This run uses the IHP SG13G2 PDK with a modified .lib file. The gates' delay, capacitance and power values were changed, so the results differ from those of the original IHP SG13G2. The other PDK files (.lef, .gds, wire RC) are unchanged.

**src/rtl/uart_rx.sv**
```systemverilog
// Serial receiver: synchronises the line, finds the start edge, samples each bit
// at its centre and presents the word in parallel with valid / frame-error strobes.
module uart_rx #(
    parameter int WIDTH         = 8,
    parameter int DIVISOR       = 100,
    parameter int LITTLE_ENDIAN = 0
) (
    input  logic             clk,
    input  logic             i_reset_n,
    input  logic             i_rx,
    output logic [WIDTH-1:0] o_data,
    output logic             o_dv,
    output logic             o_frame_err,
    output logic             o_busy
);

    localparam int BCW = $clog2(DIVISOR);
    localparam int SCW = $clog2(WIDTH) + 1;
    localparam logic [BCW-1:0] HALF_M1 = BCW'(DIVISOR/2 - 1);
    localparam logic [BCW-1:0] FULL_M1 = BCW'(DIVISOR - 1);
    localparam logic [BCW-1:0] BC_ZERO = BCW'(0);
    localparam logic [BCW-1:0] BC_ONE  = BCW'(1);
    localparam logic [SCW-1:0] LAST_S  = SCW'(WIDTH - 1);
    localparam logic [SCW-1:0] SC_ZERO = SCW'(0);
    localparam logic [SCW-1:0] SC_ONE  = SCW'(1);

    typedef enum logic [1:0] {
        ST_IDLE  = 2'd0,
        ST_START = 2'd1,
        ST_DATA  = 2'd2,
        ST_STOP  = 2'd3
    } state_t;

    state_t           state_q, state_d;
    logic             rx_m_q, rx_s_q, rx_d_q;
    logic [BCW-1:0]   bit_cnt_q, bit_cnt_d;
    logic [SCW-1:0]   s_cnt_q, s_cnt_d;
    logic [WIDTH-1:0] sh_q, sh_d;
    logic [WIDTH-1:0] data_q, data_d;
    logic             dv_q, dv_d;
    logic             err_q, err_d;
    logic [WIDTH-1:0] sh_shift_s;

    // Shift register insertion point depends on the bit order on the wire
    always_comb begin
        sh_shift_s = sh_q;
        if (LITTLE_ENDIAN != 0) begin
            sh_shift_s = {rx_s_q, sh_q[WIDTH-1:1]};
        end else begin
            sh_shift_s = {sh_q[WIDTH-2:0], rx_s_q};
        end
    end

    // Next-state and strobe decode; every sampling decision looks at rx_s only
    always_comb begin
        state_d   = state_q;
        bit_cnt_d = bit_cnt_q;
        s_cnt_d   = s_cnt_q;
        sh_d      = sh_q;
        data_d    = data_q;
        dv_d      = 1'b0;
        err_d     = 1'b0;
        case (state_q)
            ST_IDLE: begin
                bit_cnt_d = BC_ZERO;
                s_cnt_d   = SC_ZERO;
                if (rx_d_q && !rx_s_q) begin
                    state_d = ST_START;
                end else begin
                    state_d = ST_IDLE;
                end
            end
            ST_START: begin
                if (bit_cnt_q == HALF_M1) begin
                    bit_cnt_d = BC_ZERO;
                    s_cnt_d   = SC_ZERO;
                    if (!rx_s_q) begin
                        state_d = ST_DATA;
                    end else begin
                        state_d = ST_IDLE;
                    end
                end else begin
                    bit_cnt_d = bit_cnt_q + BC_ONE;
                end
            end
            ST_DATA: begin
                if (bit_cnt_q == FULL_M1) begin
                    bit_cnt_d = BC_ZERO;
                    sh_d      = sh_shift_s;
                    s_cnt_d   = s_cnt_q + SC_ONE;
                    if (s_cnt_q == LAST_S) begin
                        state_d = ST_STOP;
                    end else begin
                        state_d = ST_DATA;
                    end
                end else begin
                    bit_cnt_d = bit_cnt_q + BC_ONE;
                end
            end
            ST_STOP: begin
                // Leaving at mid stop bit leaves half a bit to catch a back-to-back start
                if (bit_cnt_q == FULL_M1) begin
                    bit_cnt_d = BC_ZERO;
                    state_d   = ST_IDLE;
                    if (rx_s_q) begin
                        data_d = sh_q;
                        dv_d   = 1'b1;
                    end else begin
                        err_d  = 1'b1;
                    end
                end else begin
                    bit_cnt_d = bit_cnt_q + BC_ONE;
                end
            end
            default: begin
                state_d   = ST_IDLE;
                bit_cnt_d = BC_ZERO;
                s_cnt_d   = SC_ZERO;
            end
        endcase
    end

    // Synchroniser, edge-detect flop and all FSM / output registers
    always_ff @(posedge clk or negedge i_reset_n) begin
        if (!i_reset_n) begin
            rx_m_q    <= 1'b1;
            rx_s_q    <= 1'b1;
            rx_d_q    <= 1'b1;
            state_q   <= ST_IDLE;
            bit_cnt_q <= BC_ZERO;
            s_cnt_q   <= SC_ZERO;
            sh_q      <= {WIDTH{1'b0}};
            data_q    <= {WIDTH{1'b0}};
            dv_q      <= 1'b0;
            err_q     <= 1'b0;
        end else begin
            rx_m_q    <= i_rx;
            rx_s_q    <= rx_m_q;
            rx_d_q    <= rx_s_q;
            state_q   <= state_d;
            bit_cnt_q <= bit_cnt_d;
            s_cnt_q   <= s_cnt_d;
            sh_q      <= sh_d;
            data_q    <= data_d;
            dv_q      <= dv_d;
            err_q     <= err_d;
        end
    end

    assign o_data      = data_q;
    assign o_dv        = dv_q;
    assign o_frame_err = err_q;
    assign o_busy      = (state_q != ST_IDLE);

endmodule

```
**config.mk**
```make
export PLATFORM = ihp-sg13g2
export DESIGN_NAME = uart_rx
export DESIGN_NICKNAME = d
export VERILOG_FILES = /design/src/rtl/uart_rx.sv
export SDC_FILE = /design/constraint.sdc
export NUM_CORES = 1
export LEC_CHECK = 0
export BUFFER_PORTS_ARGS = -buffer_cell sg13g2_buf_2
export CORE_ASPECT_RATIO = 0.9
export CORE_MARGIN = 22
export CORE_UTILIZATION = 48
export CTS_CLUSTER_DIAMETER = 80
export DETAILED_ROUTE_END_ITERATION = 12
export LIB_FILES = /design/modified/sg13g2_stdcell_typ_1p20V_25C.lib
export PLACE_DENSITY = 0.67
export SLEW_MARGIN = 25
export SYNTH_ARGS = -nofsm -noshare
export SYNTH_HDL_FRONTEND = slang
export SYNTH_SLANG_ARGS = --single-unit
```
**constraint.sdc**
```tcl
create_clock -name clk -period 2.6 [get_ports clk]
set_clock_uncertainty 0.05 [all_clocks]
set_input_delay 0.13 -clock clk [delete_from_list [all_inputs] [get_ports clk]]
set_output_delay 0.13 -clock clk [all_outputs]
set_load 0.005 [all_outputs]
```
**ihp-sg13g2_excerpts/config.mk**
```make
# From ihp-sg13g2/config.mk (excerpt)
# The design's config.mk overrides what is set with ?=.
export DONT_USE_CELLS += \
sg13g2_lgcp_1 \
sg13g2_sighold \
sg13g2_slgcp_1 \
sg13g2_dfrbp_2
export IO_PLACER_V ?= Metal2
export IO_PLACER_H ?= Metal3
export MIN_ROUTING_LAYER    ?= Metal2
export MAX_ROUTING_LAYER    ?= Metal5
```
**ihp-sg13g2_excerpts/tech.lef**
```lef
# From ihp-sg13g2/lef/sg13g2_tech.lef (excerpt)
LAYER Metal2
  TYPE ROUTING ;
  DIRECTION VERTICAL ;
  PITCH 0.48 ;
  WIDTH 0.20 ;
END Metal2
LAYER Metal3
  TYPE ROUTING ;
  DIRECTION HORIZONTAL ;
  PITCH 0.42 ;
  WIDTH 0.20 ;
END Metal3
LAYER Metal4
  TYPE ROUTING ;
  DIRECTION VERTICAL ;
  PITCH 0.48 ;
  WIDTH 0.20 ;
END Metal4
LAYER Metal5
  TYPE ROUTING ;
  DIRECTION HORIZONTAL ;
  PITCH 0.42 ;
  WIDTH 0.20 ;
END Metal5
# From ihp-sg13g2/lef/sg13g2_stdcell.lef (excerpt)
SITE CoreSite
  CLASS CORE ;
  SIZE 0.48 BY 3.78 ;
END CoreSite
```
**ihp-sg13g2_excerpts/setRC.tcl**
```tcl
# From ihp-sg13g2/setRC.tcl (excerpt)
# kohm/um and pF/um, for estimates until the routed wires are extracted.
set_layer_rc -layer Metal2 -resistance 2.53519E-03 -capacitance 1.69121E-04
set_layer_rc -layer Metal3 -resistance 1.54329E-03 -capacitance 1.82832E-04
set_layer_rc -layer Metal4 -resistance 6.31424E-04 -capacitance 1.66454E-04
set_layer_rc -layer Metal5 -resistance 6.84051E-04 -capacitance 8.57431E-05
set_wire_rc -signal -resistance 2.07259E-03 -capacitance 1.73072E-04
set_wire_rc -clock -resistance 2.48603E-03 -capacitance 1.44812E-04
```
**ihp-sg13g2_excerpts/modified/cells.lib**
```liberty
/* modified .lib: these are not the original PDK's values */
/* Excerpt of the modified library that the flow read. It holds, for a selection of cell families,
   the type with the most total area after synthesis of run 1. Some cells of the worst setup path
   after synthesis of run 1 are included. Some of that path's arcs have their delay table, with only
   the index points near the path's slews and loads. Where several tables fit an arc's edges, the
   slowest sets its delay; tables that set no delay on this path are left out. The other tables are
   samples, cut to their first index points. Everything else is left out. */
/* /design/modified/sg13g2_stdcell_typ_1p20V_25C.lib (modified) */
library (sg13g2_stdcell_typ_1p20V_25C) {
  delay_model : table_lookup;
  capacitive_load_unit (1,pf);
  leakage_power_unit : "1pW";
  time_unit : "1ns";
  voltage_unit : "1V";
  nom_voltage : 1.2;
  power_lut_template (POWER_7x7ds1) {
    variable_1 : input_transition_time;
    variable_2 : total_output_net_capacitance;
  }
  lu_table_template (TIMING_DELAY_7x7ds1) {
    variable_1 : input_net_transition;
    variable_2 : total_output_net_capacitance;
  }
  power_lut_template (passive_POWER_7x1ds1) {
    variable_1 : input_transition_time;
  }
  cell (sg13g2_a22oi_1) {
    area : 10.8486;
    cell_leakage_power : 156.917;
    pin (Y) {
      direction : "output";
      function : "!((A1*A2)+(B1*B2))";
      max_capacitance : 0.3;
      timing () {
        related_pin : "A1";
        timing_sense : negative_unate;
        timing_type : combinational;
        cell_rise (TIMING_DELAY_7x7ds1) {
          index_1 ("0.0186, 0.0966");
          index_2 ("0.001, 0.0234, 0.039");
          values ( \
            "0.0670534, 0.230082, 0.341919", \
            "0.101715, 0.271381, 0.383681" \
          );
        }
      }
    }
    pin (A1) {
      direction : "input";
      capacitance : 0.00260703;
    }
    pin (A2) {
      direction : "input";
      capacitance : 0.00260038;
    }
    pin (B1) {
      direction : "input";
      capacitance : 0.00255181;
    }
    pin (B2) {
      direction : "input";
      capacitance : 0.00253293;
    }
  }
  cell (sg13g2_and2_1) {
    area : 9.072;
    cell_leakage_power : 220.176;
    pin (X) {
      direction : "output";
      function : "(A*B)";
      max_capacitance : 0.3;
      timing () {
        related_pin : "B";
        timing_sense : positive_unate;
        timing_type : combinational;
        cell_rise (TIMING_DELAY_7x7ds1) {
          index_1 ("0.174, 0.3294");
          index_2 ("0.001, 0.0234");
          values ( \
            "0.0933736, 0.147204", \
            "0.116481, 0.17223" \
          );
        }
      }
    }
    pin (A) {
      direction : "input";
      capacitance : 0.00231373;
    }
    pin (B) {
      direction : "input";
      capacitance : 0.00230787;
    }
  }
  cell (sg13g2_buf_4) {
    area : 14.5152;
    cell_leakage_power : 367.716;
    pin (X) {
      direction : "output";
      function : "A";
      max_capacitance : 1.2;
      timing () {
        related_pin : "A";
        timing_sense : positive_unate;
        timing_type : combinational;
        cell_rise (TIMING_DELAY_7x7ds1) {
          index_1 ("0.0186, 0.0966, 0.174");
          index_2 ("0.001, 0.0936");
          values ( \
            "0.0687368, 0.142078", \
            "0.109185, 0.183673", \
            "0.137807, 0.214694" \
          );
        }
      }
    }
    pin (A) {
      direction : "input";
      capacitance : 0.00399832;
    }
  }
  cell (sg13g2_dfrbpq_1) {
    area : 48.9888;
    cell_leakage_power : 954.665;
    pin (Q) {
      direction : "output";
      function : "IQ";
      max_capacitance : 0.3;
      timing () {
        related_pin : "CLK";
        timing_sense : non_unate;
        timing_type : rising_edge;
        cell_rise (TIMING_DELAY_7x7ds1) {
          index_1 ("0.0186, 0.0966");
          index_2 ("0.001, 0.0234");
          values ( \
            "0.187574, 0.265867", \
            "0.23266, 0.311642" \
          );
        }
      }
    }
    pin (CLK) {
      direction : "input";
      capacitance : 0.00224344;
      internal_power () {
        rise_power (passive_POWER_7x1ds1) {
          index_1 ("0.0186, 0.0966");
          values ( \
            "0.0156865, 0.0151379" \
          );
        }
      }
    }
    pin (D) {
      direction : "input";
      capacitance : 0.00114989;
    }
    pin (RESET_B) {
      direction : "input";
      capacitance : 0.00412019;
    }
    ff (IQ,IQN) {
      clear : "RESET_B'";
      clocked_on : "CLK";
      next_state : "D";
    }
  }
  cell (sg13g2_inv_1) {
    area : 5.4432;
    cell_leakage_power : 83.1642;
    pin (Y) {
      direction : "output";
      function : "!(A)";
      max_capacitance : 0.3;
      timing () {
        related_pin : "A";
        timing_sense : negative_unate;
        timing_type : combinational;
        cell_rise (TIMING_DELAY_7x7ds1) {
          index_1 ("0.0186, 0.0966");
          index_2 ("0.001, 0.0234");
          values ( \
            "0.0178913, 0.0738603", \
            "0.0346551, 0.11082" \
          );
        }
      }
    }
    pin (A) {
      direction : "input";
      capacitance : 0.00286745;
    }
  }
  cell (sg13g2_mux2_1) {
    area : 18.144;
    cell_leakage_power : 248.802;
    pin (X) {
      direction : "output";
      function : "(!S*A0)+(S*A1)";
      max_capacitance : 0.3;
      timing () {
        related_pin : "S";
        timing_sense : negative_unate;
        timing_type : combinational;
        when : "(A0 * !A1)";
        cell_fall (TIMING_DELAY_7x7ds1) {
          index_1 ("0.0186, 0.0966");
          index_2 ("0.001, 0.0234");
          values ( \
            "0.127518, 0.188309", \
            "0.158233, 0.218957" \
          );
        }
      }
      internal_power () {
        related_pin : "S";
        rise_power (POWER_7x7ds1) {
          index_1 ("0.0186, 0.0966, 0.174");
          index_2 ("0.001, 0.0234");
          values ( \
            "0.010166, 0.0105923", \
            "0.0100637, 0.0104683", \
            "0.0100287, 0.0103541" \
          );
        }
      }
    }
    pin (A0) {
      direction : "input";
      capacitance : 0.002002;
    }
    pin (A1) {
      direction : "input";
      capacitance : 0.00207692;
    }
    pin (S) {
      direction : "input";
      capacitance : 0.00363622;
    }
  }
  cell (sg13g2_nand2_1) {
    area : 7.2576;
    pin (Y) {
      direction : "output";
      function : "!(A*B)";
      max_capacitance : 0.3;
      timing () {
        related_pin : "B";
        timing_sense : negative_unate;
        timing_type : combinational;
        cell_fall (TIMING_DELAY_7x7ds1) {
          index_1 ("0.0966, 0.174");
          index_2 ("0.001, 0.0234, 0.039");
          values ( \
            "0.0519341, 0.143602, 0.199689", \
            "0.0643549, 0.170832, 0.229682" \
          );
        }
      }
    }
    pin (A) {
      direction : "input";
      capacitance : 0.00216445;
    }
    pin (B) {
      direction : "input";
      capacitance : 0.00223359;
    }
  }
  cell (sg13g2_nand3_1) {
    area : 9.072;
    cell_leakage_power : 91.544;
    pin (Y) {
      direction : "output";
      function : "!(A*B*C)";
      max_capacitance : 0.3;
      internal_power () {
        related_pin : "C";
        rise_power (POWER_7x7ds1) {
          index_1 ("0.0186, 0.0966, 0.174");
          index_2 ("0.001, 0.0234, 0.039");
          values ( \
            "0.0018627, 0.00187214, 0.00184076", \
            "0.00169454, 0.00178763, 0.00178304", \
            "0.00174198, 0.00174296, 0.00176814" \
          );
        }
      }
    }
    pin (A) {
      direction : "input";
      capacitance : 0.00215983;
    }
    pin (B) {
      direction : "input";
      capacitance : 0.00225712;
    }
    pin (C) {
      direction : "input";
      capacitance : 0.00223438;
    }
  }
  cell (sg13g2_nor2_1) {
    area : 7.2576;
    cell_leakage_power : 85.4112;
    pin (Y) {
      direction : "output";
      function : "!(A+B)";
      max_capacitance : 0.3;
    }
    pin (A) {
      direction : "input";
      capacitance : 0.00282783;
    }
    pin (B) {
      direction : "input";
      capacitance : 0.00271473;
    }
  }
  cell (sg13g2_nor4_2) {
    area : 21.7728;
    pin (Y) {
      direction : "output";
      function : "!(A+B+C+D)";
      max_capacitance : 0.6;
      timing () {
        related_pin : "A";
        timing_sense : negative_unate;
        timing_type : combinational;
        cell_rise (TIMING_DELAY_7x7ds1) {
          index_1 ("0.0186, 0.0966, 0.174");
          index_2 ("0.001, 0.0468");
          values ( \
            "0.110092, 0.382253", \
            "0.135293, 0.407999", \
            "0.151781, 0.427337" \
          );
        }
      }
    }
    pin (A) {
      direction : "input";
      capacitance : 0.00535576;
    }
    pin (B) {
      direction : "input";
      capacitance : 0.00531696;
    }
    pin (C) {
      direction : "input";
      capacitance : 0.00527502;
    }
    pin (D) {
      direction : "input";
      capacitance : 0.00514659;
    }
  }
  cell (sg13g2_o21ai_1) {
    area : 9.072;
    cell_leakage_power : 119.042;
    pin (Y) {
      direction : "output";
      function : "!((A1+A2)*B1)";
      max_capacitance : 0.3;
      timing () {
        related_pin : "A1";
        timing_sense : negative_unate;
        timing_type : combinational;
        cell_rise (TIMING_DELAY_7x7ds1) {
          index_1 ("0.0186, 0.0966");
          index_2 ("0.001, 0.0234, 0.039");
          values ( \
            "0.0775361, 0.259407, 0.383941", \
            "0.110604, 0.296997, 0.42186" \
          );
        }
      }
    }
    pin (A1) {
      direction : "input";
      capacitance : 0.00337155;
    }
    pin (A2) {
      direction : "input";
      capacitance : 0.0033406;
    }
    pin (B1) {
      direction : "input";
      capacitance : 0.00320963;
    }
  }
  cell (sg13g2_or4_1) {
    area : 14.5152;
    cell_leakage_power : 230.843;
    pin (X) {
      direction : "output";
      function : "(A+B+C+D)";
      max_capacitance : 0.3;
      timing () {
        related_pin : "A";
        timing_sense : positive_unate;
        timing_type : combinational;
        cell_rise (TIMING_DELAY_7x7ds1) {
          index_1 ("0.0186, 0.0966, 0.174");
          index_2 ("0.001, 0.0234");
          values ( \
            "0.0749805, 0.152282", \
            "0.122799, 0.199931", \
            "0.155843, 0.234345" \
          );
        }
      }
    }
    pin (A) {
      direction : "input";
      capacitance : 0.00191501;
    }
    pin (B) {
      direction : "input";
      capacitance : 0.00184789;
    }
    pin (C) {
      direction : "input";
      capacitance : 0.00182365;
    }
    pin (D) {
      direction : "input";
      capacitance : 0.00176289;
    }
  }
  cell (sg13g2_xor2_1) {
    area : 14.5152;
    cell_leakage_power : 216.236;
    pin (X) {
      direction : "output";
      function : "(A^B)";
      max_capacitance : 0.3;
      timing () {
        related_pin : "A";
        timing_sense : non_unate;
        timing_type : combinational;
        cell_rise (TIMING_DELAY_7x7ds1) {
          index_1 ("0.0186, 0.0966, 0.174");
          index_2 ("0.001, 0.0234, 0.039");
          values ( \
            "0.0669479, 0.21736, 0.320378", \
            "0.0995671, 0.255094, 0.358447", \
            "0.119529, 0.286858, 0.391076" \
          );
        }
      }
    }
    pin (A) {
      direction : "input";
      capacitance : 0.00448131;
    }
    pin (B) {
      direction : "input";
      capacitance : 0.00400578;
    }
  }
}
```
(results with the modified .lib)
# Yosys cells after proc, flatten, opt, wreduce, memory -nomap -nowiden

Cells that the tools add are included.

Reductions and logical operators: 10
Shift-type cells: 0
$mul: 0
Mux-type cells: 19
Eq/ne operators: 9
Add/sub/neg operators: 2
Bitwise operators: 0
Magnitude comparators: 0
Divide/modulo/power cells: 0

Operators by type and width:

| kind                                                            | number |
|---|---|
| 7-bit case mux with 3 select lines                              | 1 |
| 7-bit two-way mux                                               | 2 |
| 4-bit case mux with 3 select lines                              | 1 |
| 3-bit AND reduction                                             | 3 |
| 1-bit two-way mux                                               | 8 |
| 2-bit two-way mux                                               | 4 |
| 4-bit two-way mux                                               | 2 |
| 2-bit case mux with 4 select lines                              | 1 |
| 7-bit by 1-bit adder with 7-bit output, second input constant   | 1 |
| 7-bit by 6-bit == test with 1-bit output, second input constant | 1 |
| 7-bit == test, second input constant                            | 1 |
| 2-bit != test, second input constant                            | 3 |
| 4-bit by 1-bit adder with 4-bit output, second input constant   | 1 |
| 2-bit == test, second input constant                            | 2 |
| 4-bit by 3-bit == test with 1-bit output, second input constant | 1 |
| 3-bit nonzero test                                              | 1 |
| 2-bit by 1-bit == test with 1-bit output, second input constant | 1 |
| 2-bit logical NOT                                               | 1 |
| 2-bit AND reduction                                             | 1 |
| 2-bit nonzero test                                              | 1 |
| 2-bit OR reduction                                              | 1 |
| 1-bit logical AND                                               | 1 |
| 1-bit logical NOT                                               | 1 |

Bits in read-only memories: 0
Memory bits (writable): 0
Input port bits: 3
Logic and storage cells: 50
Memories: 0
Output and inout bits: 11
Latch bits: 0
Register bits: 34

# Depth between registers and ports, before layout

Gate-level depths: netlist of run 1.

Depth in word-level cells: 4
Mapped depth: 5

# Worst setup path before layout of run 1

No wires, ideal clock.

Kind: register to register
Start point: register bit_cnt_q[0]
End point: register sh_q[1]
Stages on the path, launching flop included: 6
Library setup time: 0.145 ns
Path buffers: 1
Slack: 1.485 ns
Arrival time: 0.920 ns
Clock period less this slack: 1.115 ns
Cell sequence: dfrbpq_1 > nand2_1 > nor4_2 > and2_1 > buf_4 > mux2_1

Word-level cells in the longest chain between the ends: 2

Ends and longest elaborated chain:

| item                                 | line | RTL |
|---|---|---|
| start, declared                      | 36   | `logic [BCW-1:0] bit_cnt_q, bit_cnt_d;` |
| start signal, assigned               | 141  | `bit_cnt_q <= bit_cnt_d;` |
| 7-bit == test                        | 87   | `if (bit_cnt_q == FULL_M1) begin` |
| 2-bit AND reduction (no source line) | -    |  |
| end signal, assigned                 | 132  | `sh_q <= {WIDTH{1'b0}};` |
| end, declared                        | 38   | `logic [WIDTH-1:0] sh_q, sh_d;` |

Every way passes these cells.
A chain may end at the register's enable or synchronous reset.

# Worst setup path in the final report of run 1

Start point: register bit_cnt_q[0]
End point: register data_q[3], in the netlist o_data[3]

Word-level cells in the longest chain between the ends: 2

Ends and longest elaborated chain:

| item                                 | line | RTL |
|---|---|---|
| 7-bit == test                        | 102  | `if (bit_cnt_q == FULL_M1) begin` |
| 3-bit AND reduction (no source line) | -    |  |
| end signal, assigned                 | 133  | `data_q <= {WIDTH{1'b0}};` |
| end signal, assigned                 | 144  | `data_q <= data_d;` |
| end, declared                        | 39   | `logic [WIDTH-1:0] data_q, data_d;` |

Every way passes these cells.

# The excerpt's cells in the synthesized netlist of run 1

Instances and area:

| cell                          | number | area (µm²) |
|---|---|---|
| dfrbpq_1                      | 34     | 1665.6 |
| mux2_1                        | 18     | 326.6 |
| nand3_1                       | 13     | 117.9 |
| nor2_1                        | 8      | 58.1 |
| xor2_1                        | 4      | 58.1 |
| inv_1                         | 9      | 49.0 |
| nand2_1                       | 5      | 36.3 |
| buf_4                         | 2      | 29.0 |
| or4_1                         | 2      | 29.0 |
| nor4_2                        | 1      | 21.8 |
| a22oi_1                       | 2      | 21.7 |
| and2_1                        | 2      | 18.1 |
| o21ai_1                       | 2      | 18.1 |
| types not in the excerpt (13) | 27     | 281.2 |
| all cells                     | 129    | 2730.6 |

# Slew, load and delay along the worst setup path after synthesis of run 1

No wires, ideal clock.

Kind: register to register
Launch clock arrival: 0.0000 ns

Arc by arc:

| cell     | pins   | edges      | input slew (ns) | fanout | output load (pF) | arc delay (ns) | arrival at the output (ns) |
|---|---|---|---|---|---|---|---|
| dfrbpq_1 | CLK->Q | rise->rise | 0.0000          | 7      | 0.0182           | 0.2369         | 0.2369 |
| nand2_1  | B->Y   | rise->fall | 0.0999          | 3      | 0.0113           | 0.0948         | 0.3316 |
| nor4_2   | A->Y   | fall->rise | 0.0741          | 8      | 0.0206           | 0.2448         | 0.5764 |
| and2_1   | B->X   | rise->rise | 0.2301          | 1      | 0.0042           | 0.1094         | 0.6858 |
| buf_4    | A->X   | rise->rise | 0.0275          | 8      | 0.0294           | 0.0959         | 0.7817 |
| mux2_1   | S->X   | rise->fall | 0.0450          | 1      | 0.0012           | 0.1383         | 0.9200 |

Arrival time: 0.9200 ns
Required time: 2.4053 ns
Slack: 1.4852 ns

(results with the modified .lib)
==> results.md, run 1 <==
- Counting distinct cell types in the post-synthesis netlist gives 26.
- The total die area is 14300 µm².
- Entering global routing, the biggest net connects 9 pins.
- Setup repair after global routing left no endpoint under its margin.
- OpenSTA, run right after detailed placement, puts the worst setup slack at 1.24 ns.
- Excluding fillers, the count of instances in the completed layout stands at 161.
- The worst reg2reg path depth is 5.
- The number of pins exceeding their max-slew limit in the final report is 0.
- The net count after synthesis is 132.
- The path class of the tightest hold or removal check is in2async.
- The initial antenna violation count came to 0.
- The maximum net fanout on the critical path is 8.
- The final setup TNS is 0 ns.
- Once placement completed, the tool counted placed cells totaling 145.
- At the pin with the least slew margin, the transition time is 0.291 ns.
- In this run the critical register-to-register path is captured at o_data[3].
- The overall power of the completed layout is 0.00143 W.
- The mean routed wirelength per cell is 24.6 µm.
- The largest single stage delay on the critical path is 0.30 ns.
- The mean cell area of the mapped netlist is 21.2 µm².
- At the later pin of the worst-skew pair, clock insertion delay measures 0.21 ns.
- The slowest stage of the critical path belongs to the cell sg13g2_nor4_2.
- Counting every instance in the synthesized netlist gives 129.
- The register-to-register path setup slack is 1.23 ns.
- The post-route clock period utilization is 52.6%.
- The total global routing track utilization is 4.11%.
- For this run, the number of Yosys warnings is 1.
- In this run the static leakage power is 229 nW.
- The total non-filler cell area in the finished layout is 3050 µm².
- The run finished with clean final reports.
- The cell type with the highest aggregate area in the netlist is sg13g2_dfrbpq_1.
- Dividing total power by cell area gives a power density of 469 nW/µm².
- 14 I/O pins were placed.
- The number of buffers and inverters on the critical path is 1.
- The tool flagged a number of max-cap violations equal to 0.
- The most common cell in the synthesized netlist is sg13g2_dfrbpq_1.
- The category of cells accounting for the largest share of critical-path delay is simple AND/OR/NAND/NOR gates.
- Based on the critical path, the design can be clocked at up to 0.731 GHz.
- The core region is 5390 µm².
- The combined area of all synthesized cells is 2730 µm².
- The tree is rooted in a sg13g2_buf_4.
- Row generation in the floorplan step produced 18 rows.
- After clock tree synthesis, the flow added hold-fix buffers numbering 1.
- The number of CTS-inserted buffers is 9.
- The die is 124 µm wide.
- The max-fanout violation count is 0.
- The count of cells resized by post-cts repair is 0.
- Tap insertion was completed with 0 tapcells.
- Detailed placement ended at an HPWL of 2.92 mm.
- The data required time at the worst endpoint is 2.62 ns.
- The number of I/O port buffers is 13.
- The final antenna diode count is 0.
- The top cell type's share of synthesized area is 61.0%.
- Once the floorplan was initialized, standard cells occupied 50.7% of the core.
- In this run the tightest slew margin relative to its limit is 88.4%.
- The hold violation total from the final report is 0.
- The detailed router placed 994 vias in this run.
- The first-pass GRT wire length is 6.48 mm.
- Buffers added to address setup during post-CTS repair amount to 0.
- TritonCTS built the clock tree.
- Once detail routing completed, the nets flagged for antenna violations numbered 0.
- In the routed layout, each cell is associated on average with a via count of 6.17.
- The number of buffers between clock root and the deepest sink is 2.
- The critical path capture point type is a register.
- After detailed routing, the number of remaining DRC violations is 0.
- The relative area change from synthesis to final layout is 11.6%.
- Traced cell by cell, the critical path runs through nand2_1 -> nor4_2 -> nand3_1 -> buf_1 -> mux2_1.
- The final weighted congestion in routability-driven placement is 0.484.
- VDD sags by at most 0.00240 V.
- In this run the vertical extent of the chip is 116 µm.
- The sequential area share after synthesis is 61.0%.
- The number of nets in the finished design is 160.
- After clock tree synthesis, the clock-pin slew on the worst setup and hold paths is 0.03 ns.
- The post-route netlist has 14.9% of its cells at a drive strength greater than 1.
- The reg-to-reg startpoint is bit_cnt_q[0].
- The total wire length is 3.96 mm.
- By count the netlist is led by 34 x sg13g2_dfrbpq_1, 18 x sg13g2_mux2_1, 13 x sg13g2_nand3_1.
- The via count of the first global-routing pass is 1092.
- The total overflow reported by the global router is 0.
- By area the synthesized netlist is led by sg13g2_dfrbpq_1 61%, sg13g2_mux2_1 12%, sg13g2_nand3_1 4.3%.
- The data arrival time of the critical path is 1.39 ns.
- Counting I/O delays and the setup requirement, the final critical path takes 1.37 ns.
- The final number of setup-violating endpoints is 0.
- The critical path is of the reg2reg type.
- After the first detailed-routing iteration, the DRC count stood at 62.
- The depth of the CTS H-tree is 3.
- The total number of clock tree sinks is 34.
- The number of optimization iterations in the first detailed-route pass is 4.
- The total cell area at the placement stage is 2860 µm².
- Counting flops and latches in the post-synthesis netlist gives 34.
- The smallest setup slack after layout is 1.23 ns.
- STA classifies the critical path startpoint as a register.
- The dominant register cell in the synthesized netlist is sg13g2_dfrbpq_1.
[routing by layer]
metal | up-vias | routed length (µm) | global-route usage, %
Metal1 | 532 | - | -
Metal2 | 440 | 2100 | 10.2
Metal3 | 22 | 1770 | 6.63
Metal4 | 0 | 93 | 0
Metal5 | - | 0 | 0
[layout by cell type, fill, tap and decap left out, types with 2 or more instances in the layout]
master and count:
sg13g2_xor2_1 4, sg13g2_or3_1 2, sg13g2_dfrbpq_1 34, sg13g2_a21oi_1 2, sg13g2_mux2_1 18, sg13g2_buf_4 9, sg13g2_a22oi_1 2, sg13g2_or4_1 2
sg13g2_buf_2 13, sg13g2_inv_1 9, sg13g2_nand2_1 5, sg13g2_o21ai_1 2, sg13g2_nand2b_1 3, sg13g2_nor2_1 8, sg13g2_nand3_1 13, sg13g2_buf_1 14
sg13g2_nand4_1 3, sg13g2_xnor2_1 2, sg13g2_nor3_1 5, sg13g2_nor2b_1 2, sg13g2_and2_1 2
[state kept, by name, summed over array words and instances, names as in the netlist]
signal,flops
o_dv,1
o_data,8
rx_s_q,1
o_frame_err,1
sh_q,8
state_q,2
s_cnt_q,4
bit_cnt_q,7
rx_d_q,1
rx_m_q,1
[area by class of cell]
class | instances | area [µm²]
Sequential cell | 34 | 1670
Clock buffer | 15 | 174
Multi-Input combinational cell | 81 | 965
Inverter | 9 | 49.0
Timing Repair Buffer | 22 | 192
Fill cell | 290 | 2340
[where the power goes]
part / switching, W / internal, W
clock network: 0.000111 / 0.000146
logic: 0.0000385 / 0.0000381
registers: 0.0000254 / 0.00107
[worst max-delay path by stage]
stage | startpoint | to | slack (ns) | cells after the start
detailed placement | bit_cnt_q[0] | o_data[1] | 1.24 | 5
CTS | bit_cnt_q[0] | o_data[3] | 1.22 | 5
floorplan | bit_cnt_q[0] | sh_q[1] | 1.49 | 5
global route | bit_cnt_q[1] | o_data[3] | 1.11 | 5
finish | bit_cnt_q[0] | o_data[3] | 1.23 | 5
global placement | bit_cnt_q[1] | o_data[3] | 1.31 | 5
[logic make-up after synthesis]
| logic type | count (synthesis) | share of synthesized area (%) |
|---|---|---|
| XOR/XNOR | 6 | 3.19 |
| AO/OA/AOI/OAI | 7 | 2.59 |
| buffers and inverters | 14 | 3.65 |
| multiplexers | 18 | 12.0 |
| AND/OR/NAND/NOR | 50 | 17.6 |
| flip-flops | 34 | 61.0 |
[through the flow]
stage,hold WS [ns],utilization [%]
floorplan,0.135,-
global placement,0.173,53.0
detailed placement,0.171,53.0
CTS,0.0499,56.5
global route,0.0452,56.5
finish,0.0597,56.5
Power figures use the tool's default switching activity.
==> run 2: changes to the inputs <==
==> constraint.sdc (replaced) <==
create_clock -name clk -period 1.4 [get_ports clk]
set_clock_uncertainty 0.05 [all_clocks]
set_input_delay 0.07 -clock clk [delete_from_list [all_inputs] [get_ports clk]]
set_output_delay 0.07 -clock clk [all_outputs]
set_load 0.005 [all_outputs]
(results with the modified .lib)
==> run 2 against run 1 <==
Die area is the same. Via count increased by 1.5%. Sequential power rose by 86%. Largest cell class unchanged. Clock-buffer cell count did not move. Combinational power up 85%. Clock power is 88% higher. Design area increased by 0.30%. Cell count rose by 0.62%. Setup slack got worse by 1.1 ns. Power is 86% higher. Critical endpoint is now o_data[1]. Global-route usage grew 0.15 points. Register-to-register slack worse by 1.1 ns.
==> results.md, run 2 (synthesis results as in run 1) <==
- The slew at the pin closest to its max-slew limit is 0.235 ns (was 0.291 ns).
- Run status: complete, no violations (unchanged).
- The data arrival time of the critical path is 1.27 ns (was 1.39 ns).
- The total global routing track utilization is 4.26% (was 4.11%).
- The number of I/O port buffers is 13 (unchanged).
- The worst hold path class is in2async (unchanged).
- The most used routing layer in global routing is Metal2 (unchanged).
- The pin count of the biggest net entering global routing came to 9 (unchanged).
- The number of nets in the finished design is 161 (was 160).
- The number of placement rows was 18 (unchanged).
- The ratio of routed vias to standard cells came to 6.23 (was 6.17).
- The length of routed Metal3 wiring came to 1.77 mm (about the same).
- The logic gate share of total power is 5.3% (was 5.4%).
- The post-placement cell count is 146 (was 145).
- The antenna violation net count after detailed routing is 0 (unchanged).
- The remaining routing DRC violations was 0 (unchanged).
- The via count of the first global-routing pass is 1070 (was 1092).
- The portion of total power attributed to sequential cells is 76.5% (was 76.6%).
- The die width came to 124 µm (unchanged).
- The max-capacitance violation count is 0 (unchanged).
- The Metal3 capacity usage during global routing was 6.53% (was 6.63%).
- The register-to-register path setup slack is 0.16 ns (was 1.23 ns).
- The Metal4 capacity usage during global routing is 0% (unchanged).
- The share of power burned in the clock network is 18.2% (was 18.0%).
- The hold buffer count at cts is 1 (unchanged).
- The cell internal power dissipation is 0.00233 W (was 0.00125 W).
- The initial core utilization is 50.7% (unchanged).
- The maximum clock rate is 0.805 GHz (was 0.731 GHz).
- RSZ-0062 raised after global routing: false (unchanged).
- The number of violations reported at the end of detailed-routing iteration 0 is 88 (was 62).
- The relative area change from synthesis to final layout is 11.9% (was 11.6%).
- The count of cells resized by post-cts repair is 0 (unchanged).
- The final number of setup-violating endpoints came to 0 (unchanged).
- The most frequent standard cell in the layout excluding fill and tap cells was sg13g2_dfrbpq_1 (unchanged).
- The peak supply drop was 0.00608 V (was 0.00240 V).
- The reg-to-reg startpoint is bit_cnt_q[0] (unchanged).
- The critical path capture point type is a register (unchanged).
- The clock input transition at the sequential cells of the worst setup and hold paths came to 0.04 ns (was 0.03 ns).
- The total number of clock tree sinks is 34 (unchanged).
- The shortest period the worst path allows was 1.24 ns (was 1.37 ns).
- The worst slew margin relative to its limit was 90.6% (was 88.4%).
- The mean routed wirelength per cell is 25.0 µm (was 24.6 µm).
- The worst hold margin is 0.0552 ns (was 0.0597 ns).
- The hold violation total from the final report is 0 (unchanged).
- The final weighted congestion in routability-driven placement is 0.484 (about the same).
- The post-route clock period utilization is 88.8% (was 52.6%).
- The class of the most critical setup path is reg2reg (unchanged).
- The number of CTS-inserted buffers is 9 (unchanged).
- The maximum net fanout on the critical path is 8 (unchanged).
- The total overflow reported by the global router is 0 (unchanged).
- The end-of-flow core utilization is 56.7% (was 56.5%).
- The detailed-routed wire length on Metal4 came to 18 µm (was 93 µm).
- The element type at the critical path start is a register (unchanged).
- The power density over the cells is 868 nW/µm² (was 469 nW/µm²).
- The total die area was 14300 µm² (unchanged).
- The initial antenna violation count is 0 (unchanged).
- The max-fanout violation count was 0 (unchanged).
- The share of cells above drive strength 1 is 15.4% (was 14.9%).
- The via count of the routed design is 1009 (was 994).
- The clock tree from TritonCTS is done (unchanged).
- The capture instance of the worst register-to-register path was o_data[1] (was o_data[3]).
- The total wire length is 4.05 mm (was 3.96 mm).
- The total core area is 5390 µm² (unchanged).
- Commonest cells after routing, fill and taps aside: 34 x sg13g2_dfrbpq_1, 18 x sg13g2_mux2_1, 14 x sg13g2_buf_1, 14 x sg13g2_buf_2, 13 x sg13g2_nand3_1 (was 34 x sg13g2_dfrbpq_1, 18 x sg13g2_mux2_1, 14 x sg13g2_buf_1, 13 x sg13g2_nand3_1, 13 x sg13g2_buf_2).
- The static leakage was 227 nW (was 229 nW).
- The post-detailed-placement half-perimeter wirelength is 2.94 mm (was 2.92 mm).
- The data required time at the worst endpoint is 1.42 ns (was 2.62 ns).
- The final antenna diode count came to 0 (unchanged).
- The latest clock arrival within the worst-skew pair is 0.21 ns (about the same).
- The number of filler instances in the final layout was 290 (unchanged).
- The Metal2 layer usage reported by global route came to 11.0% (was 10.2%).
- The number of pins exceeding their max-slew limit in the final report is 0 (unchanged).
- The number of buffers between clock root and the deepest sink is 2 (unchanged).
- The post-CTS setup-driven buffer insertion count is 0 (unchanged).
- The final setup TNS is 0 ns (unchanged).
- The worst reg2reg path depth is 5 (unchanged).
- The share of total power consumed by net switching was 12.3% (about the same).
- The I/O pin count was 14 (unchanged).
- The final non-filler cell total is 162 (was 161).
- The Metal2 layer wirelength in the final routing came to 2.26 mm (was 2.10 mm).
- The first-pass GRT wire length came to 6.64 mm (was 6.48 mm).
- The vertical die dimension is 116 µm (unchanged).
- The tapcell count is 0 (unchanged).
- The power dissipated by switching net loads was 0.000326 W (was 0.000175 W).
- The cell at the root of the clock tree is sg13g2_buf_4 (unchanged).
- The depth of the CTS H-tree came to 3 (unchanged).
- The number of optimization iterations in the first detailed-route pass is 4 (unchanged).
run 2: per-stage QoR:
step	worst slack, ns	power [W]	area (µm²)
2_1_floorplan	0.285	0.00214	2730
3_5_place_dp	0.164	0.00219	2860
4_1_cts	0.152	0.00267	3060
6_report	0.157	0.00265	3060
3_3_place_gp	0.207	0.00218	2860
5_1_grt	0.0324	0.00273	3060
run 2: final cells by class:
type	count	area (µm²)	share of cell area, %
Multi-Input combinational cell	81	965	31.6
Sequential cell	34	1670	54.5
Timing Repair Buffer	23	201	6.59
Clock buffer	15	174	5.70
Inverter	9	49.0	1.60
run 2: worst max-delay path, cell delays in order (launching register included):
cell and delay, ns:
sg13g2_dfrbpq_1 0.28, sg13g2_nand2_1 0.12, sg13g2_nor4_2 0.21, sg13g2_nand3_1 0.12, sg13g2_buf_1 0.17, sg13g2_mux2_1 0.15
run 2: how the worst max path moves through the flow:
stage,startpoint,to,slack (ns),cells after the start
floorplan,bit_cnt_q[0],sh_q[1],0.29,5
global placement,bit_cnt_q[1],o_data[4],0.21,5
detailed placement,bit_cnt_q[0],o_data[2],0.16,5
CTS,bit_cnt_q[0],o_data[1],0.15,5
global route,bit_cnt_q[1],o_data[1],0.03,5
finish,bit_cnt_q[0],o_data[1],0.16,5
run 2: routing by layer:
| layer | vias to the layer above | part of all wire (%) |
|---|---|---|
| Metal5 | - | 0 |
| Metal4 | 0 | 0.44 |
| Metal3 | 8 | 44 |
| Metal2 | 465 | 56 |
| Metal1 | 536 | - |
run 2: power by group through the flow:
stage	logic (W)	clock network (W)	registers, W
4_1_cts	0.000143	0.000496	0.00203
5_1_grt	0.000160	0.000539	0.00203
6_report	0.000142	0.000482	0.00203
3_5_place_dp	0.000140	0	0.00205
2_1_floorplan	0.000102	0	0.00203
3_3_place_gp	0.000132	0	0.00204
==> run 3: changes to the inputs <==
==> constraint.sdc (replaced) <==
create_clock -name clk -period 1.56 [get_ports clk]
set_clock_uncertainty 0.05 [all_clocks]
set_input_delay 0.078 -clock clk [delete_from_list [all_inputs] [get_ports clk]]
set_output_delay 0.078 -clock clk [all_outputs]
set_load 0.005 [all_outputs]
(results with the modified .lib)
==> run 3 against run 2 <==
Via count shrank 2.1%. Sequential cell count is the same. Largest power group unchanged. Routed wire length shrank 2.9%. Clock-buffer cell count is the same. Clock power shrank 11%. Design area shrank 0.30%. Core utilization shrank 0.17 points. Sequential share of layout area grew 0.16 points. Critical path depth is the same. Maximum frequency shrank 0.29%.
==> results.md, run 3 (synthesis results as in run 1) <==
- The number of optimization iterations in the first detailed-route pass is 4 (unchanged).
- The remaining routing DRC violations is 0 (unchanged).
- The final number of setup-violating endpoints is 0 (unchanged).
- The final weighted congestion in routability-driven placement is 0.484 (about the same).
- The total wire length came to 3.93 mm (was 4.05 mm).
- The post-route clock period utilization is 79.9% (was 88.8%).
- The via count of the first global-routing pass is 1045 (was 1070).
- The clock input transition at the sequential cells of the worst setup and hold paths is 0.04 ns (about the same).
- The peak supply drop is 0.00617 V (was 0.00608 V).
- The number of CTS-inserted buffers is 9 (unchanged).
- The worst hold margin came to 0.0363 ns (was 0.0552 ns).
- Commonest cells after routing, fill and taps aside: 34 x sg13g2_dfrbpq_1, 18 x sg13g2_mux2_1, 14 x sg13g2_buf_1, 13 x sg13g2_nand3_1, 13 x sg13g2_buf_2 (was 34 x sg13g2_dfrbpq_1, 18 x sg13g2_mux2_1, 14 x sg13g2_buf_1, 14 x sg13g2_buf_2, 13 x sg13g2_nand3_1).
- The portion of total power attributed to sequential cells is 76.8% (was 76.5%).
- The hold violation total from the final report is 0 (unchanged).
- The most frequent standard cell in the layout excluding fill and tap cells is sg13g2_dfrbpq_1 (unchanged).
- The mean routed wirelength per cell is 24.4 µm (was 25.0 µm).
- The class of the most critical setup path is reg2reg (unchanged).
- The clock tree from TritonCTS is done (unchanged).
- The latest clock arrival within the worst-skew pair was 0.21 ns (about the same).
- The share of cells above drive strength 1 is 14.9% (was 15.4%).
- The share of total power consumed by net switching was 12.0% (was 12.3%).
- The cell at the root of the clock tree is sg13g2_buf_4 (unchanged).
- The post-detailed-placement half-perimeter wirelength came to 2.87 mm (was 2.94 mm).
- The max-fanout violation count is 0 (unchanged).
- The max-capacitance violation count is 0 (unchanged).
- The I/O pin count came to 14 (unchanged).
- RSZ-0062 raised after global routing: false (unchanged).
- The worst hold path class is in2async (unchanged).
- The total overflow reported by the global router is 0 (unchanged).
- The total number of clock tree sinks came to 34 (unchanged).
- The final antenna diode count came to 0 (unchanged).
- The worst slew margin relative to its limit was 89.2% (was 90.6%).
- The tapcell count came to 0 (unchanged).
- The number of filler instances in the final layout was 284 (was 290).
- The power dissipated by switching net loads is 0.000285 W (was 0.000326 W).
- The first-pass GRT wire length is 6.39 mm (was 6.64 mm).
- The depth of the CTS H-tree came to 3 (unchanged).
- Run status: complete, no violations (unchanged).
- The number of buffers between clock root and the deepest sink is 2 (unchanged).
- The element type at the critical path start is a register (unchanged).
- The vertical die dimension was 116 µm (unchanged).
- The pin count of the biggest net entering global routing is 9 (unchanged).
- The initial core utilization was 50.7% (unchanged).
- The number of I/O port buffers came to 13 (unchanged).
- The number of pins exceeding their max-slew limit in the final report came to 0 (unchanged).
- The total global routing track utilization was 4.09% (was 4.26%).
- The maximum clock rate is 0.802 GHz (was 0.805 GHz).
- The share of power burned in the clock network is 18.0% (was 18.2%).
- The critical path capture point type is a register (unchanged).
- The total core area is 5390 µm² (unchanged).
- The die width is 124 µm (unchanged).
- The data required time at the worst endpoint is 1.58 ns (was 1.42 ns).
- The via count of the routed design is 988 (was 1009).
- The logic gate share of total power was 5.2% (was 5.3%).
- The final setup TNS was 0 ns (unchanged).
- The data arrival time of the critical path is 1.27 ns (about the same).
- The relative area change from synthesis to final layout is 11.6% (was 11.9%).
- The antenna violation net count after detailed routing is 0 (unchanged).
- The maximum net fanout on the critical path was 8 (unchanged).
- The static leakage is 230 nW (was 227 nW).
- The initial antenna violation count is 0 (unchanged).
- The cell internal power dissipation was 0.00209 W (was 0.00233 W).
- The power density over the cells is 779 nW/µm² (was 868 nW/µm²).
- The shortest period the worst path allows is 1.25 ns (was 1.24 ns).
- The number of placement rows is 18 (unchanged).
- The post-CTS setup-driven buffer insertion count is 0 (unchanged).
- The total die area was 14300 µm² (unchanged).
- The slew at the pin closest to its max-slew limit is 0.272 ns (was 0.235 ns).
- The number of violations reported at the end of detailed-routing iteration 0 is 56 (was 88).
- The ratio of routed vias to standard cells is 6.14 (was 6.23).
- The number of nets in the finished design is 160 (was 161).
## run 3: final cells by class
class	instances	area (µm²)	share of cell area, %
clock buffer	15	174	5.72
inverter	9	49.0	1.61
sequential	34	1670	54.7
timing repair buffer	22	192	6.31
multi-input combinational	81	965	31.7
## run 3: metal layers
metal | GRT usage, % | wire [µm] | up-vias
Metal1 | - | - | 533
Metal2 | 10.8 | 2160 | 440
Metal3 | 6.17 | 1720 | 15
Metal4 | 0 | 59 | 0
Metal5 | 0 | 0 | -
## run 3: repair_timing
item,in CTS,in global routing
setup endpoints to repair,0,0
endpoints found under the hold margin,1,0
hold buffers,1,0
gates resized for setup,0,0
## run 3: critical path: stages, from the launching register on
cell and delay (ns):
sg13g2_dfrbpq_1 0.28, sg13g2_nand2_1 0.11, sg13g2_nor4_2 0.16, sg13g2_buf_1 0.16, sg13g2_and2_1 0.17, sg13g2_mux2_1 0.18
## run 3: through the flow
stage	power [W]	setup WS, ns	cell area (µm²)	utilization [%]	std cells
3_3_place_gp	0.00195	0.370	2860	53.0	145
4_1_cts	0.00239	0.312	3050	56.5	161
5_1_grt	0.00245	0.220	3050	56.5	161
6_report	0.00237	0.313	3050	56.5	161
2_1_floorplan	0.00192	0.445	2730	-	129
3_5_place_dp	0.00196	0.327	2860	53.0	145
## run 3: power groups by stage
stage | logic [W] | clock network [W] | registers (W)
after floorplan | 0.0000914 | 0 | 0.00183
after global placement | 0.000119 | 0 | 0.00183
after detailed placement | 0.000122 | 0 | 0.00184
after CTS | 0.000124 | 0.000443 | 0.00182
after global routing | 0.000142 | 0.000479 | 0.00183
final | 0.000124 | 0.000427 | 0.00182
## run 3: worst paths after layout
check | startpoint | end | slack (ns) | cells after the start
min | i_reset_n | o_data[2] | 0.04 | 1
min reg2reg | rx_m_q | rx_s_q | 0.19 | 0
max | bit_cnt_q[0] | sh_q[5] | 0.31 | 5
min in group clk | rx_m_q | rx_s_q | 0.19 | 0
max in group asynchronous | i_reset_n | rx_d_q | 0.93 | 3
max reg2reg | bit_cnt_q[0] | sh_q[5] | 0.31 | 5
